**config.mk**
```make
export PLATFORM = asap7
export DESIGN_NAME = bus_arbiter
export DESIGN_NICKNAME = d
export VERILOG_FILES = /design/src/rtl/bus_arbiter.sv
export SDC_FILE = /design/constraint.sdc
export NUM_CORES = 1
export LEC_CHECK = 0
export ABC_AREA = 1
export BUFFER_PORTS_ARGS = -buffer_cell BUFx4_ASAP7_75t_R
export CORE_MARGIN = 1
export CORE_UTILIZATION = 59
export CORNER = BC
export CTS_CLUSTER_DIAMETER = 8
export CTS_CLUSTER_SIZE = 14
export DETAILED_ROUTE_END_ITERATION = 16
export PLACE_DENSITY_LB_ADDON = 0.08
export SLEW_MARGIN = 20
export SYNTH_ARGS = -nofsm -noshare
export SYNTH_HDL_FRONTEND = slang
export SYNTH_SLANG_ARGS = --single-unit
export TNS_END_PERCENT = 5
```
**constraint.sdc**
```tcl
# times in ps, capacitances in fF
create_clock -name clk -period 540 [get_ports clk]
set_input_delay 54 -clock clk [delete_from_list [all_inputs] [get_ports clk]]
set_output_delay 54 -clock clk [all_outputs]
set_load 2 [all_outputs]
```
**src/rtl/bus_arbiter.sv**
```systemverilog
// Snooping-bus arbiter: round-robin grant of the shared bus, one-cycle broadcast
// of the winning request, then a watchdog-bounded wait for the crossbar completion.
package bus_arbiter_pkg;
    // Message field widths match the default NUM_CPUS=4 / XLEN=6 configuration
    localparam int BA_SRC_W  = 3;
    localparam int BA_ADDR_W = 6;

    typedef enum logic [1:0] {
        IDLE = 2'd0,
        GETS = 2'd1,
        GETM = 2'd2,
        PUTM = 2'd3
    } bus_tx_t;

    typedef struct packed {
        logic                 valid;
        logic [BA_SRC_W-1:0]  source;
        logic [BA_ADDR_W-1:0] addr;
        bus_tx_t              bus_tx;
    } bus_msg_t;

    typedef struct packed {
        logic                 valid;
        logic                 memory_flag;
        logic [BA_SRC_W-1:0]  destination;
        logic [BA_ADDR_W-1:0] addr;
    } xbar_msg_t;
endpackage

module bus_arbiter
    import bus_arbiter_pkg::*;
#(
    parameter int NUM_CPUS = 4,
    parameter int XLEN     = 6,
    parameter int TIMEOUT  = 64
) (
    input  logic                           clk,
    input  logic                           rst,
    input  logic [NUM_CPUS-1:0]            req_valid,
    input  logic [NUM_CPUS-1:0][XLEN-1:0]  req_addr,
    input  bus_tx_t [NUM_CPUS-1:0]         req_tx,
    input  xbar_msg_t                      xbar_in,
    output logic [NUM_CPUS-1:0]            grant,
    output bus_msg_t                       bus_out,
    output logic                           busy,
    output logic                           timeout_err
);
    localparam int         IDX_W    = (NUM_CPUS > 1) ? $clog2(NUM_CPUS) : 1;
    localparam logic [7:0] CNT_LAST = 8'(TIMEOUT - 1);

    typedef enum logic [1:0] {S_ARB, S_BCAST, S_WAIT} state_t;

    state_t                state_q, state_d;
    logic [IDX_W-1:0]      ptr_q, ptr_d;
    logic [IDX_W-1:0]      idx_q, idx_d;
    logic [XLEN-1:0]       addr_q, addr_d;
    bus_tx_t               tx_q, tx_d;
    logic [7:0]            cnt_q, cnt_d;
    logic [NUM_CPUS-1:0]   grant_q, grant_d;
    bus_msg_t              bus_out_q, bus_out_d;
    logic                  timeout_err_q, timeout_err_d;

    logic [NUM_CPUS-1:0]   eligible;
    logic                  found;
    logic [IDX_W-1:0]      sel_idx;
    logic [BA_SRC_W-1:0]   src_ext;
    logic                  addr_hit;
    logic                  complete;

    for (genvar gi = 0; gi < NUM_CPUS; gi++) begin : g_elig
        assign eligible[gi] = req_valid[gi] && (req_tx[gi] != IDLE);
    end

    // Round-robin scan starting just after the last owner
    always_comb begin
        int cand;
        cand    = 0;
        found   = 1'b0;
        sel_idx = '0;
        for (int k = 1; k <= NUM_CPUS; k++) begin
            cand = (int'(ptr_q) + k) % NUM_CPUS;
            if (!found && eligible[IDX_W'(cand)]) begin
                found   = 1'b1;
                sel_idx = IDX_W'(cand);
            end
        end
    end

    assign src_ext  = BA_SRC_W'(idx_q);
    assign addr_hit = xbar_in.valid && (xbar_in.addr == BA_ADDR_W'(addr_q));
    // Writebacks finish at memory; reads finish when data reaches the requester
    assign complete = (tx_q == PUTM) ? (addr_hit && xbar_in.memory_flag)
                                     : (addr_hit && !xbar_in.memory_flag &&
                                        (xbar_in.destination == src_ext));

    always_comb begin
        state_d       = state_q;
        ptr_d         = ptr_q;
        idx_d         = idx_q;
        addr_d        = addr_q;
        tx_d          = tx_q;
        cnt_d         = cnt_q;
        grant_d       = grant_q;
        bus_out_d     = bus_out_q;
        timeout_err_d = 1'b0;
        case (state_q)
            S_ARB: begin
                grant_d = '0;
                if (found) begin
                    idx_d            = sel_idx;
                    addr_d           = req_addr[sel_idx];
                    tx_d             = req_tx[sel_idx];
                    grant_d[sel_idx] = 1'b1;
                    bus_out_d        = '{valid:  1'b1,
                                         source: BA_SRC_W'(sel_idx),
                                         addr:   BA_ADDR_W'(req_addr[sel_idx]),
                                         bus_tx: req_tx[sel_idx]};
                    state_d          = S_BCAST;
                end
            end
            S_BCAST: begin
                bus_out_d.valid  = 1'b0;
                bus_out_d.bus_tx = IDLE;
                cnt_d            = '0;
                state_d          = S_WAIT;
            end
            S_WAIT: begin
                if (complete || (cnt_q == CNT_LAST)) begin
                    ptr_d         = idx_q;
                    grant_d       = '0;
                    timeout_err_d = !complete;
                    state_d       = S_ARB;
                end else begin
                    cnt_d = cnt_q + 8'd1;
                end
            end
            default: state_d = S_ARB;
        endcase
    end

    always_ff @(posedge clk) begin
        if (rst) begin
            state_q       <= S_ARB;
            ptr_q         <= IDX_W'(NUM_CPUS - 1);
            idx_q         <= '0;
            addr_q        <= '0;
            tx_q          <= IDLE;
            cnt_q         <= '0;
            grant_q       <= '0;
            bus_out_q     <= '0;
            timeout_err_q <= 1'b0;
        end else begin
            state_q       <= state_d;
            ptr_q         <= ptr_d;
            idx_q         <= idx_d;
            addr_q        <= addr_d;
            tx_q          <= tx_d;
            cnt_q         <= cnt_d;
            grant_q       <= grant_d;
            bus_out_q     <= bus_out_d;
            timeout_err_q <= timeout_err_d;
        end
    end

    assign grant       = grant_q;
    assign bus_out     = bus_out_q;
    assign busy        = (state_q != S_ARB);
    assign timeout_err = timeout_err_q;
endmodule

```
# ---- After elaboration in Yosys (flattened, before gate mapping)
# Cells that the tools add are included.
dict set report word_totals {
  reg_bits 30
  wordCells 104
  output_inout_bits 18
}
dict set report op_classes {
  n_addsub 5
  reduce_logical 34
  eq_ne 9
  mux 38
  n_bitwise 2
  order_cmp 6
}
# cell count
set op_table {}
lappend op_table {{2-bit by 4-bit less-than comparator with 1-bit output (second input constant)} 4}
lappend op_table {{8-bit case mux with 2 select lines} 1}
lappend op_table {{2-bit nonzero test} 8}
lappend op_table {{1-bit 2-to-1 mux} 14}
lappend op_table {{2-bit 2-to-1 mux} 7}
lappend op_table {{6-bit binary-select mux with 2-bit select} 1}
lappend op_table {{1-bit logical AND} 12}
lappend op_table {{12-bit 2-to-1 mux} 1}
lappend op_table {{2-bit AND reduction} 6}
lappend op_table {{8-bit by 1-bit adder with 8-bit output (second input constant)} 1}
lappend op_table {{1-bit binary-select mux with 2-bit select} 4}
lappend op_table {{8-bit by 6-bit equality test with 1-bit output (second input constant)} 1}
lappend op_table {{4-bit 2-to-1 mux} 2}
lappend op_table {{8-bit 2-to-1 mux} 1}
lappend op_table {{4-bit case mux with 2 select lines} 1}
lappend op_table {{6-bit equality test} 1}
lappend op_table {{6-bit 2-to-1 mux} 1}
lappend op_table {{2-bit inequality test (second input constant)} 3}
lappend op_table {{2-bit case mux with 3 select lines} 1}
lappend op_table {{1-bit zero test} 5}
lappend op_table {{2-bit by 1-bit adder with 2-bit output (second input constant)} 2}
lappend op_table {{2-bit adder (second input constant)} 2}
lappend op_table {{2-bit binary-select mux with 2-bit select} 1}
lappend op_table {{2-bit equality test (second input constant)} 2}
lappend op_table {{11 further kinds} 12}

# ---- Longest topological paths before layout
# Gate-level depths: netlist (run 1).
dict set report logic_depth {
  word_depth 21
  ltp_mapped 13
  depth_no_buf 12
}

# ---- Worst setup path after synthesis (run 1)
# OpenSTA, ideal clock, no wires.
dict set report synth_timing {
  kind {reg-to-reg}
  start {reg ptr_q[0]}
  end {reg idx_q[0]}
  path_stages_with_launch 13
  setup_ps 15.1
  period_less_slack_ps 256.5
  setup_slack_ps 283.5
  required_ps 524.9
  arrival_ps 241.4
  path_cell_list {DFFHQNx1 -> BUFx6f -> XNOR2x1 -> INVx3 -> OAI21x1 -> NAND2x2 -> NOR2x2 -> NAND2x2 -> OAI21x1 -> BUFx12f -> NOR2x2 -> AO21x1 -> AND2x2}
}
dict set report synth_via {
  elab_chain_len 15
  elab_cells_between_ends 31
  classes_between {add/sub (4); mux (20); reduce/logical (7)}
}
# element line_no
set synth_lines {}
lappend synth_lines {{from (decl)} 54} ;# logic [IDX_W-1:0] ptr_q, ptr_d;
lappend synth_lines {{from (signal assigned)} 144} ;# ptr_q <= IDX_W'(NUM_CPUS - 1);
lappend synth_lines {{from (signal assigned)} 154} ;# ptr_q <= ptr_d;
lappend synth_lines {{2-bit by 1-bit adder with 2-bit output} 81} ;# cand = (int'(ptr_q) + k) % NUM_CPUS;
lappend synth_lines {{1-bit binary-select mux with 2-bit select} 82} ;# if (!found && eligible[IDX_W'(cand)]) begin
lappend synth_lines {{1-bit 2-to-1 mux (implied by the code) (2 in a row)} 82}
lappend synth_lines {{1-bit 2-to-1 mux} 82}
lappend synth_lines {{1-bit zero test} 82}
lappend synth_lines {{1-bit logical AND} 82}
lappend synth_lines {{1-bit 2-to-1 mux} 82}
lappend synth_lines {{1-bit zero test} 82}
lappend synth_lines {{1-bit logical AND} 82}
lappend synth_lines {{1-bit 2-to-1 mux} 82}
lappend synth_lines {{1-bit zero test} 82}
lappend synth_lines {{1-bit logical AND} 82}
lappend synth_lines {{1-bit 2-to-1 mux} 82}
lappend synth_lines {{2-bit AND reduction (no line)} --}
lappend synth_lines {{to (signal assigned)} 155} ;# idx_q <= idx_d;
lappend synth_lines {{to (decl)} 55} ;# logic [IDX_W-1:0] idx_q, idx_d;
# Parallel ways exist; a longest one is shown, timed or not. The select of a mux whose other input is x is not followed.
# A chain may end at the register's enable or synchronous reset.

# ---- Worst setup path after layout (run 1)
dict set report layout_timing {
  start {reg ptr_q[0]}
  end {reg bus_out_q, in the netlist bus_out[7]}
}
dict set report layout_via {
  elab_chain_len 16
  elab_cells_between_ends 33
  classes_between {add/sub (4); mux (22); reduce/logical (7)}
}
# element line_no
set layout_lines {}
lappend layout_lines {{2-bit by 1-bit adder with 2-bit output} 81}
lappend layout_lines {{1-bit binary-select mux with 2-bit select} 82}
lappend layout_lines {{1-bit 2-to-1 mux (implied by the code) (2 in a row)} 82}
lappend layout_lines {{1-bit 2-to-1 mux} 82}
lappend layout_lines {{1-bit zero test} 82}
lappend layout_lines {{1-bit logical AND} 82}
lappend layout_lines {{1-bit 2-to-1 mux} 82}
lappend layout_lines {{1-bit zero test} 82}
lappend layout_lines {{1-bit logical AND} 82}
lappend layout_lines {{1-bit 2-to-1 mux} 82}
lappend layout_lines {{1-bit zero test} 82}
lappend layout_lines {{1-bit logical AND} 82}
lappend layout_lines {{2-bit 2-to-1 mux} 82}
lappend layout_lines {{6-bit binary-select mux with 2-bit select} 116} ;# addr: BA_ADDR_W'(req_addr[sel_idx]),
lappend layout_lines {{6-bit 2-to-1 mux (implied by the code)} 116}
lappend layout_lines {{to (signal assigned)} 160} ;# bus_out_q <= bus_out_d;
lappend layout_lines {{to (decl)} 60} ;# bus_msg_t bus_out_q, bus_out_d;
# Parallel ways exist; a longest one is shown, timed or not. The select of a mux whose other input is x is not followed.

==> results of run 1 <==
## how the worst max path moves through the flow
stage | start | to | cells after the start
after floorplan | ptr_q[0]$_SDFFE_PP1P_ | idx_q[0]$_SDFFE_PP0P_ | 12
after global placement | ptr_q[0]$_SDFFE_PP1P_ | bus_out[2]$_SDFFE_PP0P_ | 11
after detailed placement | ptr_q[0]$_SDFFE_PP1P_ | bus_out[7]$_SDFFE_PP0P_ | 11
after CTS | ptr_q[0]$_SDFFE_PP1P_ | bus_out[2]$_SDFFE_PP0P_ | 11
after global routing | ptr_q[0]$_SDFFE_PP1P_ | bus_out[5]$_SDFFE_PP0P_ | 11
final | ptr_q[0]$_SDFFE_PP1P_ | bus_out[7]$_SDFFE_PP0P_ | 11
## registers in the layout (all words and copies together) (netlist names)
name         cells
timeout_err      1
state_q          2
idx_q            2
grant            4
tx_q             2
ptr_q            2
cnt_q            8
bus_out          9
## power by group through the flow
stage / clock network [mW] / logic (mW) / registers [mW]
global route: 0.0893 / 0.115 / 0.103
floorplan: 0 / 0.0822 / 0.105
CTS: 0.0870 / 0.111 / 0.103
finish: 0.0866 / 0.110 / 0.103
detailed placement: 0 / 0.111 / 0.106
global placement: 0 / 0.110 / 0.106
## kinds of logic (layout without fill, tap and decap cells)
| logic type | after synthesis | in the layout |
|---|---|---|
| flip-flops | 30 | 30 |
| AO/OA/AOI/OAI | 85 | 85 |
| other | 1 | 1 |
| XOR/XNOR | 7 | 7 |
| AND/OR/NAND/NOR | 131 | 131 |
| buffers and inverters | 68 | 133 |
## final cells by class
| cell class | instances | area (um2) |
|---|---|---|
| clock buffer | 8 | 1.15 |
| multi-input combinational | 223 | 23.3 |
| inverter | 59 | 2.68 |
| tie | 1 | 0.0437 |
| tap | 56 | 1.63 |
| timing repair buffer | 66 | 6.72 |
| fill | 348 | 14.1 |
| sequential | 30 | 8.75 |
## layer usage
metal | global-route usage (%) | vias to the layer above | part of all wire [%]
M5 | 4.50 | 0 | 6.7
M4 | 3.06 | 43 | 7.6
M2 | 19.0 | 1374 | 36
M1 | - | 1131 | -
M3 | 17.8 | 130 | 49
M7 | 0 | - | 0
M6 | 0 | 0 | 0
## cell usage in the layout (no fill, tap or decap), types with 3 or more instances in the layout
cell,instances
NOR2x1,46
DFFHQNx1,30
OA21x2,4
AND2x2,8
NAND2x2,7
NAND2x1,52
BUFx2,5
INVx1,56
AND5x1,3
BUFx4,65
OAI21x1,27
AO21x1,13
AOI21x1,37
XOR2x2,6
NAND3x1,5
## per-stage QoR
stage          setup slack, ps  area, um2  power (mW)  utilization [%]
2_1_floorplan              284       35.7       0.188                -
3_3_place_gp               227       43.1       0.216             73.8
3_5_place_dp               222       43.1       0.217             73.8
4_1_cts                    217       44.3       0.301             75.8
5_1_grt                    200       44.3       0.308             75.8
6_report                   215       44.3       0.300             75.8
==> summary.txt, run 1 <==
Outcome
  – Run status: finished clean

Floorplanning
  – Die H: 9.78 um
  – Initial Util: 61.2%
  – Core region area: 58.4 um2
  – I/O pin count: 67
  – Die Area: 95.7 um2
  – Num rows: 28
  – Die X-Extent: 9.78 um

Timing
  – Worst Skew: 3.50 ps
  – # setup viols final: 0
  – Hold_ws: 40.2 ps
  – Tmin final: 325 ps
  – Final Cycle Share: 60.1%
  – Fin Setup TNS: 0 ps
  – Final hold violations: 0
  – Worst-margin pin slew: 85.9 ps
  – Fmax: 3080 MHz
  – RSZ-0062 raised after global routing: false
  – Slew headroom: 73.2%
  – Max Transition Viols Final: 0

Clock tree
  – CTS H-tree lvls: 2
  – Inserted Clock Buffers: 5
  – Hold buffers post-CTS: 0
  – Clock Latency Late Sink: 38 ps
  – CTS Sinks: 30
  – Reg clk slew, reported paths: 25 ps
  – Clock root cell: BUFx2
  – Max clock buf depth: 2
  – CTS tree: built
  – Post CTS Setup Buffer Count: 0
  – Post-cts repair resize count: 0

Route
  – Starting DRT DRC Count: 20
  – Antenna Nets Post-Route: 0
  – Avg Vias per Cell: 6.05
  – M2 WL: 241 um
  – Post-Route WL: 668 um
  – Routed vias: 2678
  – Routed WL per cell: 1.51 um
  – DRT Pass-1 Iters: 3
  – M4 routed WL: 51 um
  – M3 wirelength from detailed routing: 330 um
  – Drt drc: 0

Setup path
  – Worst Path Max Fanout: 25
  – RR Endpoint: bus_out[7]$_SDFFE_PP0P_
  – Origin of the critical flop-to-flop path: ptr_q[0]$_SDFFE_PP1P_
  – Worst-case reg-to-reg path depth: 11
  – R2r setup slk: 215 ps
  – CP max stage cell: DFFHQNx1
  – Critical path buffers and inverters: 2
  – Crit path DAT: 350 ps
  – Worst path max stage delay: 76 ps
  – Worst setup EP type: flip-flop
  – Crit path max-delay family: flip-flops
  – WS Path Type: reg2reg
  – Critical path required time: 565 ps
  – CP startpoint kind: flip-flop
  – Worst path cell trace: XNOR2x1, OAI21x1, NAND2x2, NOR2x2, NAND2x2, OAI21x1, BUFx3, INVx2, NAND2x1, AO21x1, AOI21x1

Synth
  – Most common library cells after synthesis: INVx1 (56), NAND2x1 (52), NOR2x1 (46)
  – Yosys warns: 1
  – Syn Inst Count: 322
  – Top cells by area, synth: DFFHQNx1 (24%), NAND2x1 (13%), AOI21x1 (12%)
  – Post-synthesis xor/xnor area fraction: 3.18%
  – Distinct cells, synth: 31
  – Synth top area share: 24.5%
  – Syn Area/Cell: 0.111 um2
  – Post-synthesis sequential area ratio: 24.5%
  – Yosys reg bits: 30
  – Syn nets: 371
  – Post-synthesis compound-gate area fraction: 26.7%
  – Area leader, netlist: DFFHQNx1
  – Cell with the most instances after synthesis: INVx1
  – Simple-gate share of the synthesized area: 35.3%
  – Mapped Area: 35.7 um2
  – Largest family of logic cells by synthesized area: simple AND/OR/NAND/NOR gates
  – Asr flop ratio synth: 0%
  – Ys flop type: DFFHQNx1
  – Adder-Cell Fraction of Synth Area: 0%

Pwr
  – Switching part of the total: 33.9%
  – Switching power: 0.101 mW
  – Clk pwr share: 28.9%
  – Combinational group share of total power: 36.8%
  – Flop pwr share: 34.3%
  – P_int: 0.198 mW
  – PD cells: 6770 mW/mm2
  – Peak VDD IR: 1.94 mV
  – Leak pwr: 27.4 nW

Global route
  – Vias in the first global route: 2643
  – Total GRT Usage: 9.07%
  – Largest net degree at the start of global routing: 26
  – Total grt overflow: 0
  – First-pass GRT wire length: 1.13 mm

Place
  – Dpl hpwl: 567 um
  – Dpl cells: 435
  – Port Buffer Count: 65
  – RePlAce Congestion: 0.531

Layout
  – Non-Filler Instances: 443
  – Area Overhead vs Synth: 23.8%
  – ANT cells: 0
  – Fin nets: 435
  – Share of layout cells above drive strength 1: 27.9%

Job
  – Number of max-cap violations: 0

Worst hold path
  – Hold Path Origin: rst
  – Hold depth: 2
  – Hold Path Class: in2reg
  – Hold endpoint: cnt_q[2]$_SDFFE_PP0P_
(Power assumes the default switching activity.)
==> run 2, diff against run 1 <==
--- a/config.mk
+++ b/config.mk
@@ -8,7 +8,7 @@
 export ABC_AREA = 1
 export BUFFER_PORTS_ARGS = -buffer_cell BUFx4_ASAP7_75t_R
 export CORE_MARGIN = 1
-export CORE_UTILIZATION = 59
+export CORE_UTILIZATION = 50
 export CORNER = BC
 export CTS_CLUSTER_DIAMETER = 8
 export CTS_CLUSTER_SIZE = 14
==> constraint.sdc (replaced) <==
# times in ps, capacitances in fF
create_clock -name clk -period 280 [get_ports clk]
set_input_delay 28 -clock clk [delete_from_list [all_inputs] [get_ports clk]]
set_output_delay 28 -clock clk [all_outputs]
set_load 2 [all_outputs]
==> summary.txt, run 2 (same netlist as run 1, synthesis figures left out) <==
Floorplanning
  – Num rows: 31
  – Die Area: 109 um2
  – Die H: 10.5 um
  – Core region area: 70.5 um2
  – Die X-Extent: 10.5 um
  – I/O pin count: 67
  – Initial Util: 50.7%

Place
  – Port Buffer Count: 65
  – RePlAce Congestion: 0.524
  – Dpl hpwl: 586 um

Clock tree
  – Inserted Clock Buffers: 5
  – Clock root cell: BUFx2
  – Clock Latency Late Sink: 37 ps
  – CTS H-tree lvls: 2
  – CTS tree: built
  – CTS Sinks: 30
  – Reg clk slew, reported paths: 22 ps
  – Max clock buf depth: 2
  – Post-cts repair resize count: 0

Layout
  – Fin nets: 443
  – Fill cells: 435
  – Commonest non-fill, non-tap cells in the layout: BUFx4 (65), INVx1 (56), NAND2x1 (52), NOR2x1 (46), AOI21x1 (37)
  – Multi-input gate area: 23.3 um2
  – Area Overhead vs Synth: 25.4%
  – Share of layout cells above drive strength 1: 29.4%
  – ANT cells: 0
  – Seq. cell area: 8.75 um2
  – Commonest non-fill, non-tap cell in the layout: BUFx4
  – Max FFs per register: 9

Route
  – DRT Pass-1 Iters: 3
  – Routed WL per cell: 1.50 um
  – Antenna Nets Post-Route: 0
  – Starting DRT DRC Count: 28
  – Post-Route WL: 687 um
  – Drt drc: 0
  – Avg Vias per Cell: 5.87
  – Routed vias: 2682

Setup path
  – Crit path DAT: 307 ps
  – WS Path Type: reg2reg
  – CP Launch Point: ptr_q[0]$_SDFFE_PP1P_
  – Origin of the critical flop-to-flop path: ptr_q[0]$_SDFFE_PP1P_
  – CP startpoint kind: flip-flop
  – Worst Path Max Fanout: 16
  – Worst setup EP type: flip-flop
  – Critical path required time: 316 ps

Pwr
  – Power Total: 0.535 mW
  – Leak pwr: 27.8 nW
  – Peak VDD IR: 3.57 mV
  – PD cells: 11900 mW/mm2

Timing
  – RSZ-0062 raised after global routing: true
  – Final Cycle Share: 96.7%
  – # setup viols final: 0
  – Worst Skew: 3.10 ps
  – Slew headroom: 79.1%
  – Worst-margin pin slew: 66.7 ps
  – Max Transition Viols Final: 0
  – Fmax: 3690 MHz
  – Tmin final: 271 ps
  – Fin Setup TNS: 0 ps
  – Final hold violations: 0

Global route
  – First-pass GRT wire length: 1.17 mm
  – GR Util M4: 2.83%
  – GR peak layer: M2
  – Total GRT Usage: 8.22%
  – GR M3 Demand/Resource: 16.7%
  – Vias in the first global route: 2686
  – Largest net degree at the start of global routing: 24
  – Total grt overflow: 0
  – M2 usage: 17.2%

Worst hold path
  – Hold Path Origin: rst
  – Hold Path Class: in2reg

Job
  – Number of max-cap violations: 0

Outcome
  – Run status: finished clean
[run 2: layer usage]
layer,routed length (um),vias to the layer above
M1,-,1147
M2,255,1372
M3,336,118
M4,52,45
M5,44,0
M6,0,0
M7,0,-
[run 2: final cells by class]
cell class              count  area share (%)
multi-input cells         223            51.9
inverters                  59            5.99
flip-flops and latches     30            19.5
clock buffers               8            1.76
well taps                  62            4.03
tie cells                   1          0.0976
repair buffers             74            16.7
[run 2: worst paths after layout]
check,endpoint,slack [ps],depth (start not counted)
min,cnt_q[2]$_SDFFE_PP0P_,15,2
max reg2reg,bus_out[7]$_SDFFE_PP0P_,9,13
min reg2reg,cnt_q[5]$_SDFFE_PP0P_,48,2
max,bus_out[7]$_SDFFE_PP0P_,9,13
[run 2: stage by stage]
| stage | area [um2] | cells | hold WS (ps) | util [%] | setup WS, ps |
|---|---|---|---|---|---|
| finish | 44.8 | 457 | 15.4 | 63.6 | 9.16 |
| global placement | 43.9 | 447 | 47.4 | 62.2 | 1.99 |
| floorplan | 35.7 | 322 | 44.5 | - | 23.5 |
| detailed placement | 43.9 | 447 | 48.3 | 62.2 | -3.90 |
| global route | 44.8 | 457 | 15.8 | 63.6 | -1.05 |
| CTS | 44.8 | 457 | 16.5 | 63.6 | 10.7 |
[run 2: what timing repair did]
| item | 4_1_cts | 5_1_grt |
|---|---|---|
| pin swaps | 0 | 2 |
| hold buffers | 0 | 0 |
| setup buffers | 2 | 0 |
| setup endpoints to repair | 1 | 3 |
[run 2: worst max-delay path: stages, from the launching register on]
cell and delay, ps:
DFFHQNx1 44, BUFx6f 19, INVx5 11, NOR2x1 14, NOR2x1 14, NAND2x2 15, OAI21x1 20, NAND2x2 21
OAI21x1 19, BUFx3 35, NAND2x1 18, OAI21x1 11, AOI21x1 11, AOI21x1 8
[run 2: power by group]
part	total [mW]	leakage (nW)	internal (mW)	switching, mW
combinational	0.218	22.4	0.0974	0.120
sequential	0.197	4.81	0.184	0.0129
clock	0.120	0.576	0.0611	0.0592
==> run 3, diff against run 2 <==
--- a/config.mk
+++ b/config.mk
@@ -8,7 +8,7 @@
 export ABC_AREA = 1
 export BUFFER_PORTS_ARGS = -buffer_cell BUFx4_ASAP7_75t_R
 export CORE_MARGIN = 1
-export CORE_UTILIZATION = 50
+export CORE_UTILIZATION = 55
 export CORNER = BC
 export CTS_CLUSTER_DIAMETER = 8
 export CTS_CLUSTER_SIZE = 14
==> constraint.sdc (replaced) <==
# times in ps, capacitances in fF
create_clock -name clk -period 292 [get_ports clk]
set_input_delay 29.2 -clock clk [delete_from_list [all_inputs] [get_ports clk]]
set_output_delay 29.2 -clock clk [all_outputs]
set_load 2 [all_outputs]
==> summary.txt, run 3 (same netlist as run 1, synthesis figures left out) <==
Setup path
  – RR Endpoint: bus_out[4]$_SDFFE_PP0P_
  – R2r setup slk: 9 ps
  – Crit path DAT: 317 ps
  – Crit path max-delay family: compound AO/OA/AOI/OAI gates
  – WS Path Type: reg2reg
  – Origin of the critical flop-to-flop path: ptr_q[0]$_SDFFE_PP1P_
  – Worst-case reg-to-reg path depth: 12
  – Worst setup EP type: flip-flop
  – Critical path required time: 327 ps
  – CP startpoint kind: flip-flop
  – Worst path cell trace: XNOR2x1, INVx3, OAI21x1, NAND2x2, NOR2x2, NAND2x2, OAI21x1, BUFx3, NAND2x1, OAI21x1, AOI21x1, AOI21x1
  – Most Frequent Cell on Critical Path: OAI21x1
  – CP max stage cell: DFFHQNx2
  – Worst Path Max Fanout: 11
  – Critical path buffers and inverters: 2
  – Worst path max stage delay: 61 ps

Global route
  – Total GRT Usage: 8.80%
  – First-pass GRT wire length: 1.14 mm
  – Total grt overflow: 0
  – Vias in the first global route: 2638
  – Largest net degree at the start of global routing: 24

Floorplanning
  – Die X-Extent: 10.1 um
  – Initial Util: 57.1%
  – Die Area: 101 um2
  – Core region area: 62.6 um2
  – I/O pin count: 67
  – Die H: 10.1 um
  – Num rows: 29

Worst hold path
  – Hold Path Origin: rst
  – Hold depth: 2
  – Hold Path Class: in2reg
  – Hold endpoint: cnt_q[6]$_SDFFE_PP0P_

Layout
  – ANT cells: 0
  – Post-layout util: 70.7%
  – Fill cells: 376
  – Multi-input gate area: 23.3 um2
  – Fin nets: 438
  – Seq. cell area: 8.76 um2
  – Area Overhead vs Synth: 23.7%
  – Max FFs per register: 9
  – Commonest non-fill, non-tap cells in the layout: BUFx4 (65), INVx1 (56), NAND2x1 (52), NOR2x1 (46), AOI21x1 (37)
  – Commonest non-fill, non-tap cell in the layout: BUFx4
  – Share of layout cells above drive strength 1: 28.7%

Clock tree
  – Clock Latency Late Sink: 37 ps
  – Post CTS Setup Buffer Count: 0
  – Max clock buf depth: 2
  – Hold buffers post-CTS: 0
  – Inserted Clock Buffers: 5
  – Clock root cell: BUFx2
  – CTS Sinks: 30
  – CTS H-tree lvls: 2
  – Post-cts repair resize count: 0
  – CTS tree: built
  – Reg clk slew, reported paths: 22 ps

Route
  – Antenna Nets Post-Route: 0
  – Routed WL per cell: 1.51 um
  – Routed vias: 2657
  – M3 wirelength from detailed routing: 327 um
  – Starting DRT DRC Count: 28
  – Post-Route WL: 676 um
  – Avg Vias per Cell: 5.93
  – M4 routed WL: 57 um
  – M2 WL: 243 um
  – Drt drc: 0
  – DRT Pass-1 Iters: 3

Timing
  – Worst Skew: 3.36 ps
  – Slew headroom: 79.1%
  – Fin Setup TNS: 0 ps
  – Max Transition Viols Final: 0
  – Final hold violations: 0
  – Final Cycle Share: 96.8%
  – Worst-margin pin slew: 66.7 ps
  – Tmin final: 283 ps
  – # setup viols final: 0
  – Fmax: 3540 MHz
  – RSZ-0062 raised after global routing: false

Job
  – Number of max-cap violations: 0

Outcome
  – Run status: finished clean

Place
  – RePlAce Congestion: 0.536
  – Dpl hpwl: 582 um
  – Port Buffer Count: 65

Pwr
  – PD cells: 11500 mW/mm2
  – Leak pwr: 27.3 nW
  – Peak VDD IR: 2.71 mV
## run 3: cell types whose count changed in the layout (fill, tap and decap cells not counted), sizes merged
cell | before | now
BUF | 82 | 77
## run 3: through the flow
stage               instance area (um2)  hold WS [ps]  total power, mW  cells  worst slack, ps
finish                             44.2          16.4            0.508    448             9.46
global route                       44.2          18.0            0.524    448             2.18
CTS                                44.2          17.3            0.510    448             5.42
detailed placement                 43.4          47.5            0.402    440             1.68
global placement                   43.4          47.5            0.401    440             8.22
floorplan                          35.7          45.7            0.347    322             35.5
## run 3: how the worst max path moves through the flow
stage | from | end | slack (ps) | depth (start not counted)
after floorplan | ptr_q[0]$_SDFFE_PP1P_ | idx_q[0]$_SDFFE_PP0P_ | 36 | 12
after global routing | ptr_q[0]$_SDFFE_PP1P_ | bus_out[4]$_SDFFE_PP0P_ | 2 | 11
after global placement | ptr_q[0]$_SDFFE_PP1P_ | bus_out[7]$_SDFFE_PP0P_ | 8 | 12
final | ptr_q[0]$_SDFFE_PP1P_ | bus_out[4]$_SDFFE_PP0P_ | 9 | 12
after detailed placement | ptr_q[0]$_SDFFE_PP1P_ | bus_out[7]$_SDFFE_PP0P_ | 2 | 12
after CTS | ptr_q[0]$_SDFFE_PP1P_ | bus_out[7]$_SDFFE_PP0P_ | 5 | 12
## run 3: area by class of cell
class	count	area share [%]
well taps	58	3.82
multi-input cells	223	52.6
repair buffers	69	15.8
tie cells	1	0.0989
inverters	59	6.07
flip-flops and latches	30	19.8
clock buffers	8	1.78
## run 3: metal layers
metal | up-vias | share of wire [%] | track usage [%]
M3 | 123 | 48 | 18.0
M1 | 1137 | - | -
M4 | 42 | 8.4 | 3.61
M5 | 0 | 7.0 | 3.76
M7 | - | 0 | 0
M2 | 1355 | 36 | 17.6
M6 | 0 | 0 | 0
## run 3: power breakdown
part	internal, mW	leakage (nW)	switching, mW
combinational	0.0904	21.8	0.114
sequential	0.177	4.83	0.0134
clock	0.0585	0.576	0.0549
